### src/rtl/regfile_wb_if.sv
// Writeback bus between the execute/memory stages, the arbiter and the register-file write port.
// The requesters, the load-issue reservation and the hazard query all use this bus.
interface regfile_wb_if #(
  parameter int unsigned XLEN = 64,
  parameter int unsigned AW   = 5
);
  logic            alu_valid;
  logic            alu_ready;
  logic [AW-1:0]   alu_rd;
  logic [XLEN-1:0] alu_data;

  logic            mem_valid;
  logic            mem_ready;
  logic [AW-1:0]   mem_rd;
  logic [XLEN-1:0] mem_data;

  logic            rsv_valid;
  logic [AW-1:0]   rsv_rd;

  logic [AW-1:0]   rs1;
  logic [AW-1:0]   rs2;
  logic            rs1_busy;
  logic            rs2_busy;

  logic            rf_we;
  logic [AW-1:0]   rf_rd;
  logic [XLEN-1:0] rf_wdata;

  // Pipeline side: raises requests and reservations, consumes grants, hazards and the write port.
  modport master (
    output alu_valid, alu_rd, alu_data,
    output mem_valid, mem_rd, mem_data,
    output rsv_valid, rsv_rd, rs1, rs2,
    input  alu_ready, mem_ready, rs1_busy, rs2_busy,
    input  rf_we, rf_rd, rf_wdata
  );

  // Arbiter side.
  modport slave (
    input  alu_valid, alu_rd, alu_data,
    input  mem_valid, mem_rd, mem_data,
    input  rsv_valid, rsv_rd, rs1, rs2,
    output alu_ready, mem_ready, rs1_busy, rs2_busy,
    output rf_we, rf_rd, rf_wdata
  );
endinterface

### src/rtl/regfile_wb_arbiter.sv
// Round-robin arbiter sharing the register-file write port between ALU and load writeback,
// with a pending-load scoreboard for RAW hazard reporting and ALU WAW stalling.
module regfile_wb_arbiter #(
  parameter int unsigned XLEN = 64,
  parameter int unsigned AW   = 5
) (
  input logic         clk,
  input logic         reset,
  regfile_wb_if.slave bus
);
  localparam int unsigned NREG = 2 ** AW;

  typedef enum logic {SRC_ALU = 1'b0, SRC_MEM = 1'b1} src_e;

  src_e            tag;
  src_e            rr_last;
  src_e            win;
  logic [NREG-1:0] pending;
  logic [NREG-1:0] pending_nxt;
  logic            rf_we_q;
  logic [AW-1:0]   rf_rd_q;
  logic [XLEN-1:0] rf_wdata_q;

  logic            alu_elig;
  logic            mem_elig;
  logic            grant_alu;
  logic            grant_mem;
  logic            xfer;
  logic [AW-1:0]   win_rd;
  logic [XLEN-1:0] win_data;

  // Eligibility and round-robin grant; an ALU write onto a pending load target must wait.
  always_comb begin
    alu_elig  = bus.alu_valid && !((bus.alu_rd != '0) && pending[bus.alu_rd]);
    mem_elig  = bus.mem_valid;
    grant_mem = mem_elig && (!alu_elig || (rr_last == SRC_ALU));
    grant_alu = alu_elig && !grant_mem;
    xfer      = grant_alu || grant_mem;
    win       = grant_mem ? SRC_MEM : SRC_ALU;
    win_rd    = grant_mem ? bus.mem_rd   : bus.alu_rd;
    win_data  = grant_mem ? bus.mem_data : bus.alu_data;
  end

  // A load clears its entry on the register-file commit edge; a same-edge reservation wins.
  always_comb begin
    pending_nxt = pending;
    if (rf_we_q && (tag == SRC_MEM)) begin
      pending_nxt[rf_rd_q] = 1'b0;
    end
    if (bus.rsv_valid && (bus.rsv_rd != '0)) begin
      pending_nxt[bus.rsv_rd] = 1'b1;
    end
  end

  always_ff @(posedge clk or posedge reset) begin
    if (reset) begin
      rf_we_q    <= 1'b0;
      rf_rd_q    <= '0;
      rf_wdata_q <= '0;
      tag        <= SRC_ALU;
      rr_last    <= SRC_MEM;
      pending    <= '0;
    end else begin
      pending <= pending_nxt;
      if (xfer) begin
        rf_we_q    <= (win_rd != '0);
        rf_rd_q    <= win_rd;
        rf_wdata_q <= win_data;
        tag        <= win;
        rr_last    <= win;
      end else begin
        rf_we_q <= 1'b0;
      end
    end
  end

  assign bus.alu_ready = grant_alu;
  assign bus.mem_ready = grant_mem;
  assign bus.rs1_busy  = (bus.rs1 != '0) && pending[bus.rs1];
  assign bus.rs2_busy  = (bus.rs2 != '0) && pending[bus.rs2];
  assign bus.rf_we     = rf_we_q;
  assign bus.rf_rd     = rf_rd_q;
  assign bus.rf_wdata  = rf_wdata_q;

endmodule

### src/flat_wrapper.sv
// flat-port wrapper written by rule: the top's interface ports become plain ports
module regfile_wb_arbiter_flat 
#(
  parameter int unsigned XLEN = 64,
  parameter int unsigned AW   = 5
)
  (clk, reset, bus_alu_valid, bus_alu_rd, bus_alu_data, bus_mem_valid, bus_mem_rd, bus_mem_data, bus_rsv_valid, bus_rsv_rd, bus_rs1, bus_rs2, bus_alu_ready, bus_mem_ready, bus_rs1_busy, bus_rs2_busy, bus_rf_we, bus_rf_rd, bus_rf_wdata);
  regfile_wb_if #(.XLEN(XLEN), .AW(AW)) bus_i ();
  input logic clk;
  input logic reset;
  input wire logic [$bits(bus_i.alu_valid)-1:0] bus_alu_valid;
  input wire logic [$bits(bus_i.alu_rd)-1:0] bus_alu_rd;
  input wire logic [$bits(bus_i.alu_data)-1:0] bus_alu_data;
  input wire logic [$bits(bus_i.mem_valid)-1:0] bus_mem_valid;
  input wire logic [$bits(bus_i.mem_rd)-1:0] bus_mem_rd;
  input wire logic [$bits(bus_i.mem_data)-1:0] bus_mem_data;
  input wire logic [$bits(bus_i.rsv_valid)-1:0] bus_rsv_valid;
  input wire logic [$bits(bus_i.rsv_rd)-1:0] bus_rsv_rd;
  input wire logic [$bits(bus_i.rs1)-1:0] bus_rs1;
  input wire logic [$bits(bus_i.rs2)-1:0] bus_rs2;
  output wire logic [$bits(bus_i.alu_ready)-1:0] bus_alu_ready;
  output wire logic [$bits(bus_i.mem_ready)-1:0] bus_mem_ready;
  output wire logic [$bits(bus_i.rs1_busy)-1:0] bus_rs1_busy;
  output wire logic [$bits(bus_i.rs2_busy)-1:0] bus_rs2_busy;
  output wire logic [$bits(bus_i.rf_we)-1:0] bus_rf_we;
  output wire logic [$bits(bus_i.rf_rd)-1:0] bus_rf_rd;
  output wire logic [$bits(bus_i.rf_wdata)-1:0] bus_rf_wdata;
  assign bus_i.alu_valid = bus_alu_valid;
  assign bus_i.alu_rd = bus_alu_rd;
  assign bus_i.alu_data = bus_alu_data;
  assign bus_i.mem_valid = bus_mem_valid;
  assign bus_i.mem_rd = bus_mem_rd;
  assign bus_i.mem_data = bus_mem_data;
  assign bus_i.rsv_valid = bus_rsv_valid;
  assign bus_i.rsv_rd = bus_rsv_rd;
  assign bus_i.rs1 = bus_rs1;
  assign bus_i.rs2 = bus_rs2;
  assign bus_alu_ready = bus_i.alu_ready;
  assign bus_mem_ready = bus_i.mem_ready;
  assign bus_rs1_busy = bus_i.rs1_busy;
  assign bus_rs2_busy = bus_i.rs2_busy;
  assign bus_rf_we = bus_i.rf_we;
  assign bus_rf_rd = bus_i.rf_rd;
  assign bus_rf_wdata = bus_i.rf_wdata;
  regfile_wb_arbiter #(.XLEN(XLEN), .AW(AW)) u_core (.clk(clk), .reset(reset), .bus(bus_i));
endmodule
### config.mk
export PLATFORM = ihp-sg13g2
export DESIGN_NAME = regfile_wb_arbiter_flat
export DESIGN_NICKNAME = d
export VERILOG_FILES = /design/src/rtl/regfile_wb_if.sv /design/src/rtl/regfile_wb_arbiter.sv /design/src/flat_wrapper.sv
export SDC_FILE = /design/constraint.sdc
export NUM_CORES = 1
export LEC_CHECK = 0
export ABC_AREA = 1
export BUFFER_PORTS_ARGS = -buffer_cell sg13g2_buf_2
export CAP_MARGIN = 0
export CORE_ASPECT_RATIO = 1.75
export CORE_MARGIN = 20
export CORE_UTILIZATION = 51
export DETAILED_ROUTE_END_ITERATION = 16
export PLACE_DENSITY = 0.94
export SYNTH_ARGS = -nofsm -noshare
export SYNTH_HDL_FRONTEND = slang
export SYNTH_SLANG_ARGS = --single-unit
export TNS_END_PERCENT = 1
### constraint.sdc
create_clock -name clk -period 2.4 [get_ports clk]
set_input_delay 0.12 -clock clk [delete_from_list [all_inputs] [get_ports clk]]
set_output_delay 0.12 -clock clk [all_outputs]
set_load 0.01 [all_outputs]
### ihp-sg13g2_excerpts/config.mk
# From ihp-sg13g2/config.mk (excerpt)
# A value set with ?= is a default, which the design's own settings replace.
export DONT_USE_CELLS += \
sg13g2_lgcp_1 \
sg13g2_sighold \
sg13g2_slgcp_1 \
sg13g2_dfrbp_2
export IO_PLACER_V ?= Metal2
export IO_PLACER_H ?= Metal3
export CORE_MARGIN ?= 17.5
export PLACE_DENSITY ?= 0.65
export MIN_ROUTING_LAYER    ?= Metal2
export MAX_ROUTING_LAYER    ?= Metal5
### ihp-sg13g2_excerpts/tech.lef
# From ihp-sg13g2/lef/sg13g2_tech.lef (excerpt)
LAYER Metal2
  TYPE ROUTING ;
  DIRECTION VERTICAL ;
  PITCH 0.48 ;
  WIDTH 0.20 ;
END Metal2
LAYER Metal3
  TYPE ROUTING ;
  DIRECTION HORIZONTAL ;
  PITCH 0.42 ;
  WIDTH 0.20 ;
END Metal3
LAYER Metal4
  TYPE ROUTING ;
  DIRECTION VERTICAL ;
  PITCH 0.48 ;
  WIDTH 0.20 ;
END Metal4
LAYER Metal5
  TYPE ROUTING ;
  DIRECTION HORIZONTAL ;
  PITCH 0.42 ;
  WIDTH 0.20 ;
END Metal5
# From ihp-sg13g2/lef/sg13g2_stdcell.lef (excerpt)
SITE CoreSite
  CLASS CORE ;
  SIZE 0.48 BY 3.78 ;
END CoreSite
### ihp-sg13g2_excerpts/setRC.tcl
# From ihp-sg13g2/setRC.tcl (excerpt)
# Resistance in kohm and capacitance in pF, per um of wire. Final timing uses extracted values instead.
set_layer_rc -layer Metal2 -resistance 2.53519E-03 -capacitance 1.69121E-04
set_layer_rc -layer Metal3 -resistance 1.54329E-03 -capacitance 1.82832E-04
set_layer_rc -layer Metal4 -resistance 6.31424E-04 -capacitance 1.66454E-04
set_layer_rc -layer Metal5 -resistance 6.84051E-04 -capacitance 8.57431E-05
set_wire_rc -signal -resistance 2.07259E-03 -capacitance 1.73072E-04
set_wire_rc -clock -resistance 2.48603E-03 -capacitance 1.44812E-04
### ihp-sg13g2_excerpts/cells.lib
/* An excerpt, not the whole library; the values are those that the flow read. Cells: for some kinds
   of gate, the type with the most total area after synthesis of the first run. Some cells of the
   worst setup path after synthesis of the first run are included. Some of that path's arcs have
   their delay table, in full. Other cells, attributes and tables are omitted. */
/* ihp-sg13g2/lib/sg13g2_stdcell_typ_1p20V_25C.lib */
library (sg13g2_stdcell_typ_1p20V_25C) {
  delay_model : table_lookup;
  capacitive_load_unit (1,pf);
  leakage_power_unit : "1pW";
  time_unit : "1ns";
  voltage_unit : "1V";
  nom_temperature : 25;
  nom_voltage : 1.2;
  operating_conditions (sg13g2_stdcell_typ_1p20V_25C) {
    process : 1;
    temperature : 25;
    voltage : 1.2;
  }
  lu_table_template (TIMING_DELAY_7x7ds1) {
    variable_1 : input_net_transition;
    variable_2 : total_output_net_capacitance;
  }
  cell (sg13g2_a21oi_1) {
    area : 9.072;
    cell_leakage_power : 114.477;
    pin (Y) {
      direction : "output";
      function : "!((A1*A2)+B1)";
    }
    pin (A1) {
      direction : "input";
      capacitance : 0.00301392;
    }
    pin (A2) {
      direction : "input";
      capacitance : 0.00304949;
    }
    pin (B1) {
      direction : "input";
      capacitance : 0.00287829;
    }
  }
  cell (sg13g2_dfrbpq_1) {
    area : 48.9888;
    cell_leakage_power : 510.516;
    pin (Q) {
      direction : "output";
      function : "IQ";
    }
    pin (CLK) {
      direction : "input";
      capacitance : 0.00276968;
    }
    pin (D) {
      direction : "input";
      capacitance : 0.00141962;
    }
    pin (RESET_B) {
      direction : "input";
      capacitance : 0.00508666;
    }
    ff (IQ,IQN) {
      clear : "RESET_B'";
      clocked_on : "CLK";
      next_state : "D";
    }
  }
  cell (sg13g2_inv_1) {
    area : 5.4432;
    cell_leakage_power : 63.0032;
    pin (Y) {
      direction : "output";
      function : "!(A)";
    }
    pin (A) {
      direction : "input";
      capacitance : 0.00286745;
    }
  }
  cell (sg13g2_inv_4) {
    area : 10.8864;
    pin (Y) {
      direction : "output";
      function : "!(A)";
      timing () {
        related_pin : "A";
        timing_sense : negative_unate;
        timing_type : combinational;
        cell_rise (TIMING_DELAY_7x7ds1) {
          index_1 ("0.0186, 0.0966, 0.174, 0.3294, 0.6408, 1.263, 2.5074");
          index_2 ("0.001, 0.0936, 0.156, 0.2592, 0.432, 0.72, 1.2");
          values ( \
            "0.01671, 0.0844096, 0.127816, 0.19952, 0.319393, 0.519524, 0.852236", \
            "0.031066, 0.126824, 0.17191, 0.243966, 0.363921, 0.563875, 0.897199", \
            "0.0379709, 0.16034, 0.210845, 0.285806, 0.406411, 0.6062, 0.939507", \
            "0.0459545, 0.212193, 0.275806, 0.363018, 0.491678, 0.694287, 1.02737", \
            "0.0547583, 0.287164, 0.373185, 0.487323, 0.642389, 0.864387, 1.20605", \
            "0.0626853, 0.384039, 0.507319, 0.662527, 0.868879, 1.14411, 1.53181", \
            "0.0663318, 0.503964, 0.678712, 0.903827, 1.19042, 1.56368, 2.05668" \
          );
        }
      }
    }
    pin (A) {
      direction : "input";
      capacitance : 0.0112211;
    }
  }
  cell (sg13g2_nand2_1) {
    area : 7.2576;
    cell_leakage_power : 81.2456;
    pin (Y) {
      direction : "output";
      function : "!(A*B)";
      timing () {
        related_pin : "A";
        timing_sense : negative_unate;
        timing_type : combinational;
        cell_fall (TIMING_DELAY_7x7ds1) {
          index_1 ("0.0186, 0.0966, 0.174, 0.3294, 0.6408, 1.263, 2.5074");
          index_2 ("0.001, 0.0234, 0.039, 0.0648, 0.108, 0.18, 0.3");
          values ( \
            "0.0301493, 0.124142, 0.187883, 0.29313, 0.469409, 0.762919, 1.25192", \
            "0.0529312, 0.165599, 0.230177, 0.335584, 0.511926, 0.805905, 1.2946", \
            "0.0657727, 0.201198, 0.27019, 0.377409, 0.55381, 0.84744, 1.33675", \
            "0.083334, 0.257155, 0.338092, 0.455491, 0.636576, 0.930417, 1.41947", \
            "0.108238, 0.339725, 0.442995, 0.58445, 0.789091, 1.09727, 1.58804", \
            "0.142924, 0.458353, 0.594399, 0.778627, 1.03151, 1.38982, 1.91688", \
            "0.191579, 0.617376, 0.80621, 1.05328, 1.38733, 1.84044, 2.47157" \
          );
        }
      }
    }
    pin (A) {
      direction : "input";
      capacitance : 0.00288593;
    }
    pin (B) {
      direction : "input";
      capacitance : 0.00297812;
    }
  }
  cell (sg13g2_nor2b_1) {
    area : 9.072;
    pin (Y) {
      direction : "output";
      function : "!(A+!B_N)";
      timing () {
        related_pin : "A";
        timing_sense : negative_unate;
        timing_type : combinational;
        cell_rise (TIMING_DELAY_7x7ds1) {
          index_1 ("0.0186, 0.0966, 0.174, 0.3294, 0.6408, 1.263, 2.5074");
          index_2 ("0.001, 0.0234, 0.039, 0.0648, 0.108, 0.18, 0.3");
          values ( \
            "0.035322, 0.168088, 0.258256, 0.406608, 0.655046, 1.06863, 1.75833", \
            "0.0582541, 0.20336, 0.293643, 0.442558, 0.691437, 1.1055, 1.79641", \
            "0.0706163, 0.236802, 0.328509, 0.477004, 0.725775, 1.13966, 1.83025", \
            "0.0874777, 0.29499, 0.396034, 0.549591, 0.798989, 1.21307, 1.90281", \
            "0.110197, 0.382883, 0.507566, 0.682776, 0.945476, 1.363, 2.05223", \
            "0.139934, 0.503086, 0.664438, 0.88547, 1.19399, 1.64713, 2.34657", \
            "0.178388, 0.659803, 0.878622, 1.17002, 1.56731, 2.11396, 2.89765" \
          );
        }
      }
    }
    pin (A) {
      direction : "input";
      capacitance : 0.00292348;
    }
    pin (B_N) {
      direction : "input";
      capacitance : 0.00226593;
    }
  }
  cell (sg13g2_o21ai_1) {
    area : 9.072;
    cell_leakage_power : 126.64;
    pin (Y) {
      direction : "output";
      function : "!((A1+A2)*B1)";
    }
    pin (A1) {
      direction : "input";
      capacitance : 0.00337155;
    }
    pin (A2) {
      direction : "input";
      capacitance : 0.0033406;
    }
    pin (B1) {
      direction : "input";
      capacitance : 0.00320963;
    }
  }
}
# == Cells and area after synthesis of the first run, for the excerpt's cell types ==
# synth_cells_by_type
cell,n,total_area_um2
dfrbpq_1,103,5045.8
nand2_1,205,1487.8
o21ai_1,114,1034.2
inv_1,62,337.5
a21oi_1,34,308.4
nor2b_1,5,45.4
inv_4,4,43.5
types not in the excerpt (19),196,1937.0
all cells,723,10239.7

# == Slew, load and delay along the worst setup path after synthesis of the first run ==
# Ideal clock, no wire load.
# synth_path_start
kind,input port to flip-flop
input_arrival_ns,0.1200
# synth_arcs
cell,arc,edge_in_out,input_transition_ns,fanout,load_pF,cell_delay_ns
buf_8,A -> X,fall -> fall,0.0000,8,0.0368,0.0667
inv_4,A -> Y,fall -> rise,0.0287,2,0.0116,0.0268
buf_8,A -> X,rise -> rise,0.0214,10,0.0297,0.0684
nand2_1,A -> Y,rise -> fall,0.0283,1,0.0028,0.0409
nand3_1,A -> Y,fall -> rise,0.0308,1,0.0023,0.0332
nor2b_1,B_N -> Y,rise -> rise,0.0309,1,0.0030,0.0888
nor2_1,B -> Y,rise -> fall,0.0463,1,0.0028,0.0345
nor2b_1,A -> Y,fall -> rise,0.0234,1,0.0029,0.0482
nand2_1,A -> Y,rise -> fall,0.0441,1,0.0029,0.0459
nand2_1,B -> Y,fall -> rise,0.0338,2,0.0058,0.0460
nand3_1,A -> Y,rise -> fall,0.0398,1,0.0036,0.0667
buf_4,A -> X,fall -> fall,0.0576,7,0.0229,0.0964
nand2_2,A -> Y,fall -> rise,0.0335,6,0.0261,0.0627
inv_4,A -> Y,rise -> fall,0.0761,4,0.0138,0.0386
nor2_2,B -> Y,fall -> rise,0.0264,3,0.0228,0.1008
buf_8,A -> X,rise -> rise,0.1111,10,0.0466,0.1165
buf_8,A -> X,rise -> rise,0.0402,10,0.0293,0.0774
nand2_1,A -> Y,rise -> fall,0.0290,1,0.0028,0.0411
nand3_1,A -> Y,fall -> rise,0.0309,1,0.0014,0.0306
# synth_capture
arrival_ns,1.2504
required_ns,2.2805
path_slack_ns,1.0301

==> out/metrics.yaml, run 1 <==
outcome: "complete, but fails checks"
violations: "fanout limit"
yosysMostFrequentCell: "nand2_1"
start_util: 0.530
place_area_mm2: 0.0123
hp-class: "in -> reg"
clock_path_buffers: 2
die-width_um: 147
hold_viol: 0
cts-buffers-inserted: 17
syn-num-nets: 881
grt_pass1_vias: 6392
syn_inst: 723
critPathKind: "reg -> out"
yosysTopAreaCellShare: 0.493
grt_antenna_before_repair: 0
max_cap_viol_count: 0
drive_above_1_share: 0.250
rsz0062_at_grt: "no"
drv_fanout: 1
fin_nets: 1182
coreArea_mm2: 0.0193
drt_wl_total_mm: 34.5
cp-endpoint: "bus_mem_ready"
ys_warn_count: 1
cts_tree: "done"
ys.flop_type: "dfrbpq_1"
critPathMaxFanout: 8
ir_drop_mv: 8.86
arrival_ns: 2.05
post-cts-setup-buffers: 0
grt_pass1_wl_mm: 49.4
synthTopCellsByArea: "dfrbpq_1, nand2_1, o21ai_1, nand3_1, inv_1"
period_share: 0.906
skew_ns: 0.00926
dieHeight_um: 227
syn_area_mm2: 0.0102
postRouteAntennaNets: 0
slew_viol_final: 0
r2r-start: "u_core.pending[10]"
rows: 48
clk_pin_slew_ns: 0.03
required_ns: 2.28
tap_cells: 0
fmax_mhz: 460
p_per_area_mw_per_mm2: 435
yosysTopAreaCell: "dfrbpq_1"
drc: 0
reg2reg_slack_ns: 0.26
worstMarginPinSlew_ns: 0.542
endpoint_kind: "output pin"
cts.repair.resized: 0
cts_sinks: 103
gr-total-overflow: 0
final_cell_area_mm2: 0.0136
r2r_end: "u_core.bus.rf_wdata[6]"
drt_iter0_drc: 652
dieArea_mm2: 0.0335
gp_congestion: 0.666
io_buffers: 231
start_kind: "register"
worstRegToRegCells: 18
wire_per_inst_um: 33.5
startpoint: "u_core.pending[10]"
h-tree-depth: 4
ys_seq_area_frac: 0.493
clockRootBuffer: "buf_8"
grtUsageTotal: 0.137
first_pass_iters: 4
p_leak_nw: 480
antenna_cells: 0
clk_latency_ns: 0.30
yosysUniqueCellTypes: 26
grt_max_degree: 17
hpwl_mm: 24.7
yosys-top-cells-count: "nand2_1, o21ai_1, dfrbpq_1, nand3_1, inv_1"
area_delta_synth_final_pct: 32.4
ios: 232
vias: 6805
cts_hold_buf: 22
setup_viol: 0
finalSetupTns_ns: 0
fin_crit_ns: 2.17
yosys_register_bits: 103
syn-mean-instance-area_um2: 14.2
slew_headroom: 0.784
vias_per_cell: 6.60
## logic make-up after synthesis
kind of cell           Yosys count  share of synthesized area
muxes                            1                    0.00177
buffers and inverters          107                     0.0847
AOI/OAI and AO/OA              172                      0.158
and+or+nand+nor                340                      0.263
DFF                            103                      0.493
## where the power goes
group	switching (mW)	internal (mW)	total (mW)
clock network	0.522	1.01	1.53
registers	0.308	2.87	3.18
logic	0.724	0.471	1.19
## cell usage in the layout (no fill, tap or decap)
cell type and count:
o21ai_1 114, nor2_1 22, nor3_1 6, dlygate4sd3_1 27, buf_16 16, nand2_2 1, inv_4 4, buf_2 231
and3_1 1, buf_8 1, inv_1 71, nor2_2 3, a21oi_1 34, nand3b_1 1, nand4_1 4, buf_1 63
a21o_1 2, nor2b_1 5, nand2b_1 2, nand3_1 89, a221oi_1 2, mux2_1 1, dfrbpq_1 103, a22oi_1 20
and2_1 1, nand2_1 205, inv_2 2
## area by class of cell
type                       count  area [um^2]
fill                         831         5770
sequential                   103         5050
multi-input combinational    513         4330
timing repair buffer         321         2990
clock buffer                  17          749
inverter                      68          396
clock inverter                 9         49.0
## flip-flops by register name, indices dropped and copies added, names as in the netlist
name / count
u_core.bus.rf_wdata: 64
u_core.bus.rf_rd: 5
u_core.rr_last: 1
u_core.tag: 1
u_core.pending: 31
u_core.bus.rf_we: 1
## stage by stage
stage	utilization	setup WS (ns)	hold WS (ns)	cells	total power, mW
floorplan	-	0.300	0.230	723	3.69
global placement	0.637	0.350	0.284	978	4.22
detailed placement	0.637	0.277	0.284	978	4.26
CTS	0.697	0.258	0.000449	1026	5.81
global route	0.701	0.0132	0.00110	1031	6.10
finish	0.701	0.225	0.0177	1031	5.90
## worst max-delay path: stages, from the launching register on
cell,delay [ns]
dfrbpq_1,0.25
inv_1,0.08
nand2_1,0.05
nand3_1,0.07
nand2_1,0.05
nand2_1,0.05
nand2_1,0.04
nand2_1,0.05
nand2_1,0.04
nand2_1,0.06
nand3_1,0.07
nand2_2,0.13
inv_4,0.08
buf_1,0.19
buf_1,0.22
buf_1,0.20
buf_2,0.13
## metal layers
| metal | GRT usage | up-vias | wire, um |
|---|---|---|---|
| Metal1 | - | 3109 | - |
| Metal2 | 0.343 | 3098 | 15300 |
| Metal3 | 0.196 | 580 | 14400 |
| Metal4 | 0.0321 | 18 | 4810 |
| Metal5 | 0 | - | 46 |
## how the worst min path moves through the flow
| stage | slack (ns) | depth (start not counted) | start | endpoint |
|---|---|---|---|---|
| finish | 0.02 | 3 | bus_alu_data[23] | u_core.bus.rf_wdata[23] |
| global route | 0.001 | 3 | bus_mem_data[44] | u_core.bus.rf_wdata[44] |
| CTS | 0.0004 | 3 | bus_alu_data[53] | u_core.bus.rf_wdata[53] |
| detailed placement | 0.28 | 2 | u_core.pending[19] | u_core.pending[19] |
| global placement | 0.28 | 2 | u_core.pending[13] | u_core.pending[13] |
| floorplan | 0.23 | 2 | bus_alu_data[10] | u_core.bus.rf_wdata[10] |
(Power assumes the default switching activity.)
==> run 2, diff against run 1 <==
--- a/config.mk
+++ b/config.mk
@@ -10,9 +10,10 @@
 export CAP_MARGIN = 0
 export CORE_ASPECT_RATIO = 1.75
 export CORE_MARGIN = 20
-export CORE_UTILIZATION = 51
+export CORE_UTILIZATION = 50
 export DETAILED_ROUTE_END_ITERATION = 16
-export PLACE_DENSITY = 0.94
+export PLACE_DENSITY = 0.93
+export SETUP_SLACK_MARGIN = 0.02
 export SYNTH_ARGS = -nofsm -noshare
 export SYNTH_HDL_FRONTEND = slang
 export SYNTH_SLANG_ARGS = --single-unit
==> constraint.sdc (replaced) <==
create_clock -name clk -period 2.4 [get_ports clk]
set_input_delay 0.12 -clock clk [delete_from_list [all_inputs] [get_ports clk]]
set_output_delay 0.12 -clock clk [all_outputs]
set_load 0.1 [all_outputs]
==> run 2 against run 1 <==
The flow still finishes with violations (fanout limit). Hold slack got worse by 0.011 ns. Clock power about the same. Via count increased by 1.4%. Flip-flop and latch count unchanged. Non-clock buffer count increased by 10.
==> out/metrics.yaml, run 2 (synthesis gave the netlist of run 1 again) <==
outcome: "complete, but fails checks"  # unchanged
violations: "fanout limit"  # unchanged
clockRootBuffer: "buf_8"  # unchanged
total_power_mw: 6.60  # was 5.90 mW
cp-endpoint: "u_core.bus.rf_wdata[48]"  # was bus_mem_ready
hold_viol: 0  # unchanged
reg2reg_slack_ns: 0.26  # about the same
dieHeight_um: 229  # was 227 um
slew_viol_final: 0  # unchanged
placedCellCount: 979  # was 978
hpwl_mm: 24.0  # was 24.7 mm
gr-total-overflow: 0  # unchanged
dr.max_layer_used: "Metal5"  # unchanged
worstRegToRegCells: 17  # was 18
die-width_um: 148  # was 147 um
grt_max_degree: 17  # unchanged
ir_drop_mv: 6.79  # was 8.86 mV
cts_sinks: 103  # unchanged
cts_tree: "done"  # unchanged
start_kind: "register"  # unchanged
critPathKind: "reg -> reg"  # was reg -> out
start_util: 0.512  # was 0.530
drv_fanout: 1  # unchanged
worstMarginPinSlew_ns: 0.569  # was 0.542 ns
rows: 49  # was 48
metal2_length_mm: 15.2  # was 15.3 mm
antenna_cells: 0  # unchanged
h-tree-depth: 4  # unchanged
hp-class: "in -> reg"  # unchanged
dieArea_mm2: 0.0340  # was 0.0335 mm^2
rsz0062_at_grt: "no"  # unchanged
clk_latency_ns: 0.30  # about the same
largest_register_ffs: 64  # unchanged
clock_path_buffers: 2  # unchanged
slew_headroom: 0.773  # was 0.784
tap_cells: 0  # unchanged
skew_ns: 0.00382  # was 0.00926 ns
required_ns: 2.58  # was 2.28 ns
drc: 0  # unchanged
fin_cells: 1041  # was 1031
p_per_area_mw_per_mm2: 481  # was 435 mW/mm^2
wire_per_inst_um: 33.1  # was 33.5 um
p_leak_nw: 511  # was 480 nW
r2r-start: "u_core.pending[18]"  # was u_core.pending[10]
multiInputGateArea_mm2: 0.00433  # about the same
cts-buffers-inserted: 17  # unchanged
clk_pin_slew_ns: 0.03  # about the same
grt_antenna_before_repair: 0  # unchanged
startpoint: "u_core.pending[18]"  # was u_core.pending[10]
fin_nets: 1192  # was 1182
max_cap_viol_count: 0  # unchanged
r2r_end: "u_core.bus.rf_wdata[48]"  # was u_core.bus.rf_wdata[6]
postRouteAntennaNets: 0  # unchanged
vias: 6901  # was 6805
setup_viol: 0  # unchanged
ios: 232  # unchanged
drt_iter0_drc: 611  # was 652
fin_crit_ns: 2.14  # was 2.17 ns
ff_latch_area_mm2: 0.00505  # unchanged
fmax_mhz: 467  # was 460 MHz
utilization: 0.686  # was 0.701
period_share: 0.893  # was 0.906
area_delta_synth_final_pct: 34.1  # was 32.4%
grt_pass1_wl_mm: 47.4  # was 49.4 mm
wl_metal3_mm: 14.4  # about the same
endpoint_kind: "register"  # was output pin
first_pass_iters: 5  # was 4
fill_cells: 892  # was 831
arrival_ns: 2.32  # was 2.05 ns
finalSetupTns_ns: 0  # unchanged
final_common_cell: "buf_2"  # unchanged
metal4WireLength_mm: 4.70  # was 4.81 mm
grtUsageTotal: 0.130  # was 0.137
critPathMaxFanout: 7  # was 8
grt_pass1_vias: 6245  # was 6392
io_buffers: 231  # unchanged
drive_above_1_share: 0.252  # was 0.250
vias_per_cell: 6.63  # was 6.60
drt_wl_total_mm: 34.5  # about the same
gp_congestion: 0.671  # was 0.666
coreArea_mm2: 0.0200  # was 0.0193 mm^2
final_cell_mix: "buf_2, nand2_1, o21ai_1, dfrbpq_1, nand3_1"  # unchanged
-- run 2: changes by cell type in the layout (fill, tap and decap cells not counted) --
cell | before | now
nand2_1 | 205 | 204
buf_8 | 1 | 2
dlygate4sd3_1 | 27 | 31
nand2_2 | 1 | 2
buf_16 | 16 | 17
buf_2 | 231 | 232
buf_1 | 63 | 66
-- run 2: worst min-delay path by stage --
stage                  startpoint                       to  slack (ns)  cells after the start
2_1_floorplan    bus_alu_data[10]  u_core.bus.rf_wdata[10]        0.23                      2
3_3_place_gp   u_core.pending[19]       u_core.pending[19]        0.28                      2
3_5_place_dp   u_core.pending[13]       u_core.pending[13]        0.29                      2
4_1_cts          bus_mem_data[40]  u_core.bus.rf_wdata[40]     0.00003                      3
5_1_grt          bus_alu_data[14]  u_core.bus.rf_wdata[14]      -0.009                      3
6_report          bus_alu_data[1]   u_core.bus.rf_wdata[1]       0.006                      3
-- run 2: layout make-up --
type	count	share of cell area
clock buffer	17	0.0546
sequential	103	0.368
multi-input combinational	513	0.315
timing repair buffer	331	0.230
clock inverter	9	0.00357
inverter	68	0.0288
-- run 2: report_power, final --
part	total [mW]	switching, mW	internal (mW)
Combinational	1.89	1.40	0.491
Sequential	3.19	0.320	2.87
Clock	1.52	0.508	1.01
Total	6.60	2.23	4.37
-- run 2: metrics by stage --
stage	hold slack [ns]	cell area, um^2	setup slack [ns]
detailed placement	0.288	12400	0.368
global placement	0.284	12400	0.474
finish	0.00629	13700	0.257
global route	-0.00882	13700	0.0414
floorplan	0.230	10200	0.300
CTS	0.0000272	13600	0.243
-- run 2: per-layer routing --
| layer | vias to the layer above | global-route usage |
|---|---|---|
| Metal1 | 3117 | - |
| Metal3 | 570 | 0.189 |
| Metal4 | 47 | 0.0203 |
| Metal5 | - | 0 |
| Metal2 | 3167 | 0.330 |
-- run 2: worst max-delay path, stage by stage (launching register included) --
cell and delay [ns]:
dfrbpq_1 0.25, inv_1 0.07, nand2_1 0.05, nand3_1 0.07, nor2b_1 0.08, nor2_1 0.07, nor2b_1 0.05, nand2_1 0.04
nand2_1 0.07, nand2_1 0.06, nand2_2 0.10, inv_2 0.09, buf_1 0.16, buf_1 0.17, buf_2 0.15, nand2_1 0.09
nand3_1 0.07, dlygate4sd3_1 0.38
-- run 2: timing repair --
item	CTS	global route
resized for setup	0	2
setup endpoints to repair	0	2
hold buffers	27	4
endpoints found under the hold margin	25	4
setup buffers	0	5
==> run 3, diff against run 2 <==
--- a/config.mk
+++ b/config.mk
@@ -12,7 +12,9 @@
 export CORE_MARGIN = 20
 export CORE_UTILIZATION = 50
 export DETAILED_ROUTE_END_ITERATION = 16
+export GPL_ROUTABILITY_DRIVEN = 0
 export PLACE_DENSITY = 0.93
+export REMOVE_ABC_BUFFERS = 1
 export SETUP_SLACK_MARGIN = 0.02
 export SYNTH_ARGS = -nofsm -noshare
 export SYNTH_HDL_FRONTEND = slang
==> run 3 against run 2 <==
The run still ends with fanout limit unresolved. Critical path depth decreased by 2. Clock power about the same. Via count decreased by 1.8%. Critical endpoint is now bus_mem_ready.
==> out/metrics.yaml, run 3 (synthesis gave the netlist of run 1 again) <==
clk_pin_slew_ns: 0.03  # about the same
hold_viol: 0  # unchanged
holdWs_ns: 0.0142  # was 0.00629 ns
endpoint_kind: "output pin"  # was register
placedCellCount: 979  # unchanged
slew_headroom: 0.746  # was 0.773
worstMarginPinSlew_ns: 0.637  # was 0.569 ns
first_pass_iters: 5  # unchanged
largest_register_ffs: 64  # unchanged
drv_fanout: 1  # unchanged
io_buffers: 231  # unchanged
fin_cells: 1037  # was 1041
area_delta_synth_final_pct: 34.0  # was 34.1%
max_cap_viol_count: 0  # unchanged
dieHeight_um: 229  # unchanged
violations: "fanout limit"  # unchanged
total_power_mw: 6.52  # was 6.60 mW
drc: 0  # unchanged
drive_above_1_share: 0.251  # was 0.252
gr-total-overflow: 0  # unchanged
wire_per_inst_um: 31.4  # was 33.1 um
die-width_um: 148  # unchanged
p_leak_nw: 515  # was 511 nW
critPathKind: "reg -> out"  # was reg -> reg
postRouteAntennaNets: 0  # unchanged
grt_antenna_before_repair: 0  # unchanged
period_share: 0.930  # was 0.893
rsz0062_at_grt: "no"  # unchanged
cts-buffers-inserted: 17  # unchanged
outcome: "complete, but fails checks"  # unchanged
vias: 6776  # was 6901
cts_tree: "done"  # unchanged
required_ns: 2.28  # was 2.58 ns
start_util: 0.512  # unchanged
grt_max_degree: 17  # unchanged
fmax_mhz: 448  # was 467 MHz
post-cts-setup-buffers: 0  # unchanged
fin_crit_ns: 2.23  # was 2.14 ns
drt_wl_total_mm: 32.6  # was 34.5 mm
coreArea_mm2: 0.0200  # unchanged
clk_latency_ns: 0.30  # about the same
ir_drop_mv: 8.58  # was 6.79 mV
grtUsageTotal: 0.128  # was 0.130
hpwl_mm: 24.0  # about the same
h-tree-depth: 4  # unchanged
p_per_area_mw_per_mm2: 475  # was 481 mW/mm^2
final_cell_mix: "buf_2, nand2_1, o21ai_1, dfrbpq_1, nand3_1"  # unchanged
final_common_cell: "buf_2"  # unchanged
grt_pass1_wl_mm: 47.1  # was 47.4 mm
hp-class: "in -> reg"  # unchanged
fin_nets: 1188  # was 1192
drt_iter0_drc: 691  # was 611
slew_viol_final: 0  # unchanged
clock_path_buffers: 2  # unchanged
grt_pass1_vias: 6334  # was 6245
cts_sinks: 103  # unchanged
start_kind: "register"  # unchanged
rows: 49  # unchanged
fill_cells: 892  # unchanged
vias_per_cell: 6.53  # was 6.63
tap_cells: 0  # unchanged
skew_ns: 0.00558  # was 0.00382 ns
ios: 232  # unchanged
critPathMaxFanout: 8  # was 7
arrival_ns: 2.11  # was 2.32 ns
clockRootBuffer: "buf_8"  # unchanged
utilization: 0.686  # about the same
setup_viol: 0  # unchanged
dieArea_mm2: 0.0340  # unchanged
antenna_cells: 0  # unchanged
setup_ws_ns: 0.168  # was 0.257 ns
reg2reg_slack_ns: 0.34  # was 0.26 ns
pre_cts_ws_ns: 0.257  # was 0.368 ns
-- run 3: power breakdown --
group / internal, mW / switching, mW
sequential: 2.87 / 0.255
clock: 1.01 / 0.512
combinational: 0.487 / 1.39
-- run 3: worst paths after layout --
check	depth (start not counted)	from	to
worst max-delay path	15	u_core.pending[9]	bus_mem_ready
worst min-delay path	3	bus_alu_data[32]	u_core.bus.rf_wdata[32]
worst max register to register	16	u_core.pending[9]	u_core.bus.rf_wdata[13]
worst min register to register	2	u_core.pending[12]	u_core.pending[12]
max in group asynchronous	5	reset	u_core.bus.rf_wdata[59]
min in group asynchronous	3	reset	u_core.bus.rf_wdata[47]
-- run 3: timing repair --
action,CTS,global route
hold endpoints to repair,30,2
endpoints found under the setup margin,0,1
resized for setup,0,1
hold buffers,30,2
-- run 3: metrics by stage --
stage / TNS (ns) / cell area (um^2)
after floorplan: -0.722 / 9770
after global placement: 0 / 12400
after detailed placement: 0 / 12400
after CTS: 0 / 13700
after global routing: 0 / 13700
final: 0 / 13700
-- run 3: per-layer routing --
layer / vias up / wire [um] / global-route usage
Metal1: 3115 / - / -
Metal2: 3071 / 14400 / 0.320
Metal3: 577 / 14100 / 0.194
Metal4: 13 / 4030 / 0.0139
Metal5: - / 51 / 0
-- run 3: layout make-up --
cell class,count,area (um^2),share of cell area
sequential,103,5050,0.368
multi-input combinational,513,4330,0.315
timing repair buffer,327,3160,0.230
clock buffer,17,749,0.0546
inverter,68,396,0.0288
clock inverter,9,49.0,0.00357
-- run 3: worst max-delay path: stages, from the launching register on --
cell and delay, ns:
dfrbpq_1 0.23, nor2_1 0.07, nor3_1 0.15, a21oi_1 0.07, nand2_1 0.08, nand2_1 0.06
nand2_1 0.04, nand2_1 0.06, nand3_1 0.07, nand2_2 0.12, inv_4 0.07, buf_2 0.13
buf_1 0.16, buf_2 0.18, buf_1 0.19, buf_16 0.13
